==> src/rtl/fc_dim_sched_if.sv <==
// Handshake bundle for the fully-connected layer scheduler: host control,
// sparse dot-product engine launch/completion, and the result stream.
interface fc_dim_sched_if;
  logic               start;
  logic               relu_en;
  logic               abort;
  logic               busy;
  logic               done;
  logic               err;
  logic               eng_start;
  logic [6:0]         eng_row;
  logic               eng_done;
  logic signed [15:0] eng_result;
  logic               out_valid;
  logic               out_ready;
  logic signed [15:0] out_data;
  logic [6:0]         out_idx;

  // Host / engine / downstream side
  modport master (
    output start, relu_en, abort, eng_done, eng_result, out_ready,
    input  busy, done, err, eng_start, eng_row, out_valid, out_data, out_idx
  );

  // Scheduler side
  modport slave (
    input  start, relu_en, abort, eng_done, eng_result, out_ready,
    output busy, done, err, eng_start, eng_row, out_valid, out_data, out_idx
  );
endinterface

==> src/rtl/fc_dim_sched.sv <==
// fc_dim_sched: walks the neurons of one fully-connected layer, launching the
// sparse dot-product engine once per neuron, applying optional ReLU, buffering
// the results, and then streaming them out in index order.
// A neuron whose engine never answers within TIMEOUT wait cycles is stored as
// zero and flags a sticky error.
module fc_dim_sched #(
  parameter int N_NEURONS = 10,
  parameter int TIMEOUT   = 255
) (
  input  logic          clk,
  input  logic          reset_n,
  fc_dim_sched_if.slave bus
);

  localparam int         IDX_W     = (N_NEURONS > 1) ? $clog2(N_NEURONS) : 1;
  localparam logic [6:0] LAST_IDX  = 7'(N_NEURONS - 1);
  localparam logic [7:0] WAIT_LAST = 8'(TIMEOUT - 1);

  typedef enum logic [2:0] {
    ST_IDLE  = 3'd0,
    ST_ISSUE = 3'd1,
    ST_WAIT  = 3'd2,
    ST_STORE = 3'd3,
    ST_DRAIN = 3'd4,
    ST_FIN   = 3'd5
  } state_t;

  state_t             state_r;
  state_t             state_s;
  logic [6:0]         n_r;
  logic [6:0]         n_s;
  logic [6:0]         r_r;
  logic [6:0]         r_s;
  logic [7:0]         wait_r;
  logic [7:0]         wait_s;
  logic signed [15:0] val_r;
  logic signed [15:0] val_s;
  logic               err_r;
  logic               err_s;
  logic               relu_r;
  logic               relu_s;
  logic               buf_we_s;
  logic signed [15:0] store_val_s;
  logic signed [15:0] out_data_s;
  logic [IDX_W-1:0]   wr_addr_s;
  logic [IDX_W-1:0]   rd_addr_s;

  // Result buffer: written only in STORE, never reset (content is always
  // rewritten before it is streamed).
  logic signed [15:0] res_buf_r [N_NEURONS];

  logic               busy_r;
  logic               done_r;
  logic               eng_start_r;
  logic               out_valid_r;
  logic signed [15:0] out_data_r;

  // Clamp negative values to zero when ReLU is enabled; full 16-bit width kept.
  function automatic logic signed [15:0] relu_fn(input logic en,
                                                 input logic signed [15:0] v);
    logic signed [15:0] res;
    if (en && v[15]) begin
      res = 16'sd0;
    end else begin
      res = v;
    end
    return res;
  endfunction

  assign store_val_s = relu_fn(relu_r, val_r);
  assign wr_addr_s   = n_r[IDX_W-1:0];
  assign rd_addr_s   = r_s[IDX_W-1:0];

  // Next-state logic: abort dominates every non-idle state, eng_done is only
  // heard in WAIT, and the wait counter bounds how long one neuron may stall.
  always_comb begin
    state_s  = state_r;
    n_s      = n_r;
    r_s      = r_r;
    wait_s   = wait_r;
    val_s    = val_r;
    err_s    = err_r;
    relu_s   = relu_r;
    buf_we_s = 1'b0;

    case (state_r)
      ST_IDLE: begin
        if (bus.abort) begin
          state_s = ST_IDLE;
        end else if (bus.start) begin
          state_s = ST_ISSUE;
          n_s     = 7'd0;
          err_s   = 1'b0;
          relu_s  = bus.relu_en;
        end else begin
          state_s = ST_IDLE;
        end
      end

      ST_ISSUE: begin
        if (bus.abort) begin
          state_s = ST_IDLE;
        end else begin
          state_s = ST_WAIT;
          wait_s  = 8'd0;
        end
      end

      ST_WAIT: begin
        if (bus.abort) begin
          state_s = ST_IDLE;
        end else if (bus.eng_done) begin
          val_s   = bus.eng_result;
          state_s = ST_STORE;
        end else if (wait_r == WAIT_LAST) begin
          // Engine gave up on: record zero and remember the timeout.
          err_s   = 1'b1;
          val_s   = 16'sd0;
          state_s = ST_STORE;
        end else begin
          wait_s  = wait_r + 8'd1;
        end
      end

      ST_STORE: begin
        if (bus.abort) begin
          state_s = ST_IDLE;
        end else begin
          buf_we_s = 1'b1;
          if (n_r == LAST_IDX) begin
            state_s = ST_DRAIN;
            r_s     = 7'd0;
          end else begin
            state_s = ST_ISSUE;
            n_s     = n_r + 7'd1;
          end
        end
      end

      ST_DRAIN: begin
        if (bus.abort) begin
          state_s = ST_IDLE;
        end else if (bus.out_ready) begin
          if (r_r == LAST_IDX) begin
            state_s = ST_FIN;
          end else begin
            r_s = r_r + 7'd1;
          end
        end else begin
          state_s = ST_DRAIN;
        end
      end

      ST_FIN: begin
        state_s = ST_IDLE;
      end

      default: begin
        state_s = ST_IDLE;
      end
    endcase
  end

  // Stream data for the next cycle; bypasses the buffer when the entry being
  // presented is the one written on this same edge (single-neuron layers).
  always_comb begin
    out_data_s = 16'sd0;
    if (state_s == ST_DRAIN) begin
      if (buf_we_s && (n_r == r_s)) begin
        out_data_s = store_val_s;
      end else begin
        out_data_s = res_buf_r[rd_addr_s];
      end
    end else begin
      out_data_s = 16'sd0;
    end
  end

  // Control state registers.
  always_ff @(posedge clk or negedge reset_n) begin
    if (!reset_n) begin
      state_r <= ST_IDLE;
      n_r     <= 7'd0;
      r_r     <= 7'd0;
      wait_r  <= 8'd0;
      val_r   <= 16'sd0;
      err_r   <= 1'b0;
      relu_r  <= 1'b0;
    end else begin
      state_r <= state_s;
      n_r     <= n_s;
      r_r     <= r_s;
      wait_r  <= wait_s;
      val_r   <= val_s;
      err_r   <= err_s;
      relu_r  <= relu_s;
    end
  end

  // Registered outputs decoded from the state being entered, so they line up
  // exactly with the state register.
  always_ff @(posedge clk or negedge reset_n) begin
    if (!reset_n) begin
      busy_r      <= 1'b0;
      done_r      <= 1'b0;
      eng_start_r <= 1'b0;
      out_valid_r <= 1'b0;
      out_data_r  <= 16'sd0;
    end else begin
      busy_r      <= (state_s != ST_IDLE);
      done_r      <= (state_s == ST_FIN);
      eng_start_r <= (state_s == ST_ISSUE);
      out_valid_r <= (state_s == ST_DRAIN);
      out_data_r  <= out_data_s;
    end
  end

  // Result buffer write port.
  always_ff @(posedge clk) begin
    if (buf_we_s) begin
      res_buf_r[wr_addr_s] <= store_val_s;
    end
  end

  assign bus.busy      = busy_r;
  assign bus.done      = done_r;
  assign bus.err       = err_r;
  assign bus.eng_start = eng_start_r;
  assign bus.eng_row   = n_r;
  assign bus.out_valid = out_valid_r;
  assign bus.out_data  = out_data_r;
  assign bus.out_idx   = r_r;

endmodule

==> src/flat_wrapper.sv <==
// flat-port wrapper written by rule: the top's interface ports become plain ports
module fc_dim_sched_flat 
#(
  parameter int N_NEURONS = 10,
  parameter int TIMEOUT   = 255
)
  (clk, reset_n, bus_start, bus_relu_en, bus_abort, bus_eng_done, bus_eng_result, bus_out_ready, bus_busy, bus_done, bus_err, bus_eng_start, bus_eng_row, bus_out_valid, bus_out_data, bus_out_idx);
  fc_dim_sched_if bus_i ();
  input  logic clk;
  input  logic reset_n;
  input wire logic [$bits(bus_i.start)-1:0] bus_start;
  input wire logic [$bits(bus_i.relu_en)-1:0] bus_relu_en;
  input wire logic [$bits(bus_i.abort)-1:0] bus_abort;
  input wire logic [$bits(bus_i.eng_done)-1:0] bus_eng_done;
  input wire logic [$bits(bus_i.eng_result)-1:0] bus_eng_result;
  input wire logic [$bits(bus_i.out_ready)-1:0] bus_out_ready;
  output wire logic [$bits(bus_i.busy)-1:0] bus_busy;
  output wire logic [$bits(bus_i.done)-1:0] bus_done;
  output wire logic [$bits(bus_i.err)-1:0] bus_err;
  output wire logic [$bits(bus_i.eng_start)-1:0] bus_eng_start;
  output wire logic [$bits(bus_i.eng_row)-1:0] bus_eng_row;
  output wire logic [$bits(bus_i.out_valid)-1:0] bus_out_valid;
  output wire logic [$bits(bus_i.out_data)-1:0] bus_out_data;
  output wire logic [$bits(bus_i.out_idx)-1:0] bus_out_idx;
  assign bus_i.start = bus_start;
  assign bus_i.relu_en = bus_relu_en;
  assign bus_i.abort = bus_abort;
  assign bus_i.eng_done = bus_eng_done;
  assign bus_i.eng_result = bus_eng_result;
  assign bus_i.out_ready = bus_out_ready;
  assign bus_busy = bus_i.busy;
  assign bus_done = bus_i.done;
  assign bus_err = bus_i.err;
  assign bus_eng_start = bus_i.eng_start;
  assign bus_eng_row = bus_i.eng_row;
  assign bus_out_valid = bus_i.out_valid;
  assign bus_out_data = bus_i.out_data;
  assign bus_out_idx = bus_i.out_idx;
  fc_dim_sched #(.N_NEURONS(N_NEURONS), .TIMEOUT(TIMEOUT)) u_core (.clk(clk), .reset_n(reset_n), .bus(bus_i));
endmodule
==> config.mk <==
export PLATFORM = ihp-sg13g2
export DESIGN_NAME = fc_dim_sched_flat
export DESIGN_NICKNAME = d
export VERILOG_FILES = /design/src/rtl/fc_dim_sched_if.sv /design/src/rtl/fc_dim_sched.sv /design/src/flat_wrapper.sv
export SDC_FILE = /design/constraint.sdc
export NUM_CORES = 1
export LEC_CHECK = 0
export BUFFER_PORTS_ARGS = -buffer_cell sg13g2_buf_1
export CORE_ASPECT_RATIO = 1.4
export CORE_MARGIN = 25
export CORE_UTILIZATION = 55
export DETAILED_ROUTE_END_ITERATION = 8
export GPL_TIMING_DRIVEN = 0
export PLACE_DENSITY = 0.74
export SLEW_MARGIN = 20
export SYNTH_ARGS = -nofsm -noshare
export SYNTH_HDL_FRONTEND = slang
export SYNTH_SLANG_ARGS = --single-unit
==> constraint.sdc <==
create_clock -name clk -period 4.85 [get_ports clk]
set_input_delay 0.97 -clock clk [delete_from_list [all_inputs] [get_ports clk]]
set_output_delay 0.97 -clock clk [all_outputs]
set_load 0.01 [all_outputs]
==> impl_results.md <==
* Max-fanout violation count at 0
* Syn_area_per_cell at 17.20 sq um
* DRC at 0
* Starting density of the core at 56.47%
* Detailed-route via count at 8720
* Die Area at 0.05599 sq mm
* Cell Area, Placed at 0.02125 sq mm
* Slew headroom at 78.24%
* HPWL Detailed at 31730 microns
* Avg Vias per Cell at 6.030
* Seq pwr share at 60.1%
* Final setup fails at 0
* TNS Setup at 0 ps
* R2R cell count at 17
* CP endpoint kind: flip-flop
* Antenna violations before repair at 1
* Crit path from: bus_abort
* Cts repair resizes at 0
* Core Area at around 0.034 sq mm
* Longest Clk Path Bufs at 3
* WS Path Type: input pin to flip-flop
* Die Y at 270.2 microns
* Post-Syn Instances at ~1100
* Most common library cells after synthesis: nand2_1 (308), dfrbpq_1 (223), o21ai_1 (198)
* Share of cells above drive strength 1 at 5.463%
* CP Cell Sequence: buf_4 > or2_1 > buf_2 > nor4_2 > a221oi_1 > buf_4 > buf_1 > nand2_2 > buf_8 > buf_8 > buf_1 > buf_8 > buf_1 > nand2_1 > nand4_1 > and4_1
* Synth cell types at 37
* GR Util All Layers at 9.212%
* Main area contributors after synthesis: dfrbpq_1 (57%), nand2_1 (12%), o21ai_1 (9.4%), buf_1 (2.4%), a21oi_1 (1.9%)
* Clock skew at 4.501 ps
* Num ports at 58
* Cell area after layout at approximately 0.023 sq mm
* Post-CTS Hold Buffers at 0
* CP peak stage delay at about 260 ps
* Post-CTS Setup Repair Bufs at 0
* Count leader, synth: nand2_1
* N_diodes at 0
* CP max FO at 8
* Final Cycle Share at between 60% and 70%
* Fin. Hold Viols at 0
* Clock group share of total power at a little under a third
* Critical path depth at 16
* Sequential-to-total area share from yosys stat at 57.38%
* GR Overflow Total at 0
* H-tree lvl count at 2
* Wirelength per Cell at 26.64 microns
* Clock tree from TritonCTS: done
* P_sw at 0.0008137 W
* Crit path buf inv count at 9
* Power per cell area at 197.9 mW/mm^2
* HP Start: u_core.res_buf_r[7][3]$_DFFE_PP_
* Post-Syn Area at 0.01904 sq mm
* Critical path arrival at 3130 ps
* Worst Tran Pin Value at roughly 550 ps
* # rows at 57
* Total clock buffers created by CTS at 33
* Internal power at 0.003667 W
* DR pass1 iterations at 4
* Initial DRC count at 658
* Max rail drop VDD at between 2000 and 3000 uV
* Logic gate share of total power at 8.3%
* Worst path slowest cell: buf_1
* Hold Crit Depth at 2
* Max Cap Viol at 0
* Port bufs at 55
* Achievable frequency at approximately 0.34 GHz
* Status: completed
* Worst R2R Start: u_core.state_r[2]$_DFF_PN0_
* Synthesis-stage register bit count at 223
* Layout area overhead at 18.94%
* Global-route wire length before repair at 59720 microns
* Vias in the first global route at 8592
* Detailed Route WL at roughly 39000 microns
* Clock root cell: buf_8
* Ys flop type: dfrbpq_1
* Leakage power at 812.6 nW
* Fin. max-slew vios at 0
* Final worst path period need at 2979 ps
* Clock Latency Late Sink at 300 ps
* Dominant cell type by area after synthesis: dfrbpq_1
* Largest net degree at the start of global routing at 9
* Unrepaired setup endpoints after global routing: false
* Synth top area share at 57.38%
* Final net count at 1470
* Setup crit start kind: input pin
* Hold Path Class: flip-flop to flip-flop
* Switching part of the total power at a little under a fifth
* Clk slew on worst S/H paths at 30 ps
* Yosys warns at 1
* CP required at 5010 ps
* N_taps at 0
* Layout fillers at 1657
* Post-route ant nets at 0
* Final GP Congestion at 0.4973
* Sinks on Clock Net at 223
* Chip width at about 210 microns
* CP delay by family, top: buffers and inverters
==> flip-flops by register name (all words and copies together), names as in the netlist, 3 cells and up <==
signal	cells
u_core.state_r	3
u_core.wait_r	8
u_core.val_r	16
u_core.res_buf_r	160
u_core.bus.out_idx	7
u_core.bus.out_data	16
u_core.bus.eng_row	7
==> layout make-up <==
cell class,count,area [sq um],share of cell area [%]
plain buffers,102,1105,4.879
clock buffers,33,1388,6.129
clock inverters,1,5.443,0.02403
inverters,18,103.4,0.4567
multi-input cells,763,6900,30.47
flip-flops and latches,223,10920,48.24
tie cells,160,1161,5.127
repair buffers,146,1060,4.679
==> power groups by stage <==
stage / Clock (W) / Combinational, W / Sequential [W]
2_1_floorplan: 0 / 0.000214 / 0.00271
3_3_place_gp: 0 / 0.000314 / 0.00271
3_5_place_dp: 0 / 0.000365 / 0.00272
4_1_cts: 0.00142 / 0.000370 / 0.00269
5_1_grt: 0.00148 / 0.000420 / 0.00270
6_report: 0.00142 / 0.000370 / 0.00269
==> final timing paths <==
path	end	slack, ps
hold reg to reg	u_core.res_buf_r[7][3]$_DFFE_PP_	280
hold / removal	u_core.res_buf_r[7][3]$_DFFE_PP_	280
min in group asynchronous	u_core.val_r[5]$_DFFE_PN0P_	1050
setup / recovery	u_core.bus.out_data[12]$_DFF_PN0_	1870
setup reg to reg	u_core.bus.out_data[12]$_DFF_PN0_	2180
max in group asynchronous	u_core.val_r[8]$_DFFE_PN0P_	3230
==> stage by stage <==
step           util (%)  hold WS, ps  total power (W)  setup slack [ps]  std cells
3_5_place_dp      63.04        275.3         0.003082              1561       1412
2_1_floorplan         -        260.5         0.002919              2511       1266
5_1_grt           67.17        294.9         0.004604              1747       1446
3_3_place_gp      61.08        271.0         0.003029              2092       1321
6_report          67.17        281.8         0.004481              1871       1446
4_1_cts           67.17        282.8         0.004487              1879       1446
==> cells by family after synthesis <==
logic type / share of synthesized area, %
flip-flops: 57.38
other: 0.03812
XOR/XNOR: 0.5336
buffers and inverters: 6.347
AND/OR/NAND/NOR: 20.77
multiplexers: 1.811
AO/OA/AOI/OAI: 13.12
==> routing by layer <==
metal | wire length [microns] | GRT usage, % | vias up
Metal1 | - | - | 4445
Metal2 | 21970 | 25.43 | 4014
Metal3 | 14500 | 12.39 | 259
Metal4 | 2035 | 0.4066 | 2
Metal5 | 21 | 0 | -
==> tightest hold or removal path, cell delays in order (launching register included) <==
cell      delay [ps]
dfrbpq_1         180
nand2_1           40
o21ai_1           40
==> cells in the final DEF (no fill, tap or decap), types with 2 or more instances in the layout <==
cell / count
nor3_1: 8
a21o_1: 4
nor4_2: 2
and4_1: 17
mux2_1: 19
dfrbpq_1: 223
a22oi_1: 2
nor4_1: 5
buf_16: 29
inv_1: 18
or2_1: 19
buf_8: 19
nand3b_1: 3
nand4_1: 17
nand3_1: 29
xor2_1: 2
nand2_1: 308
nor2b_1: 5
xnor2_1: 5
buf_4: 10
a21oi_1: 39
buf_2: 14
buf_1: 209
nand2b_1: 7
nor2_1: 25
tiehi: 160
a221oi_1: 18
and2_1: 9
and3_1: 16
o21ai_1: 198
(Power assumes the default switching activity.)
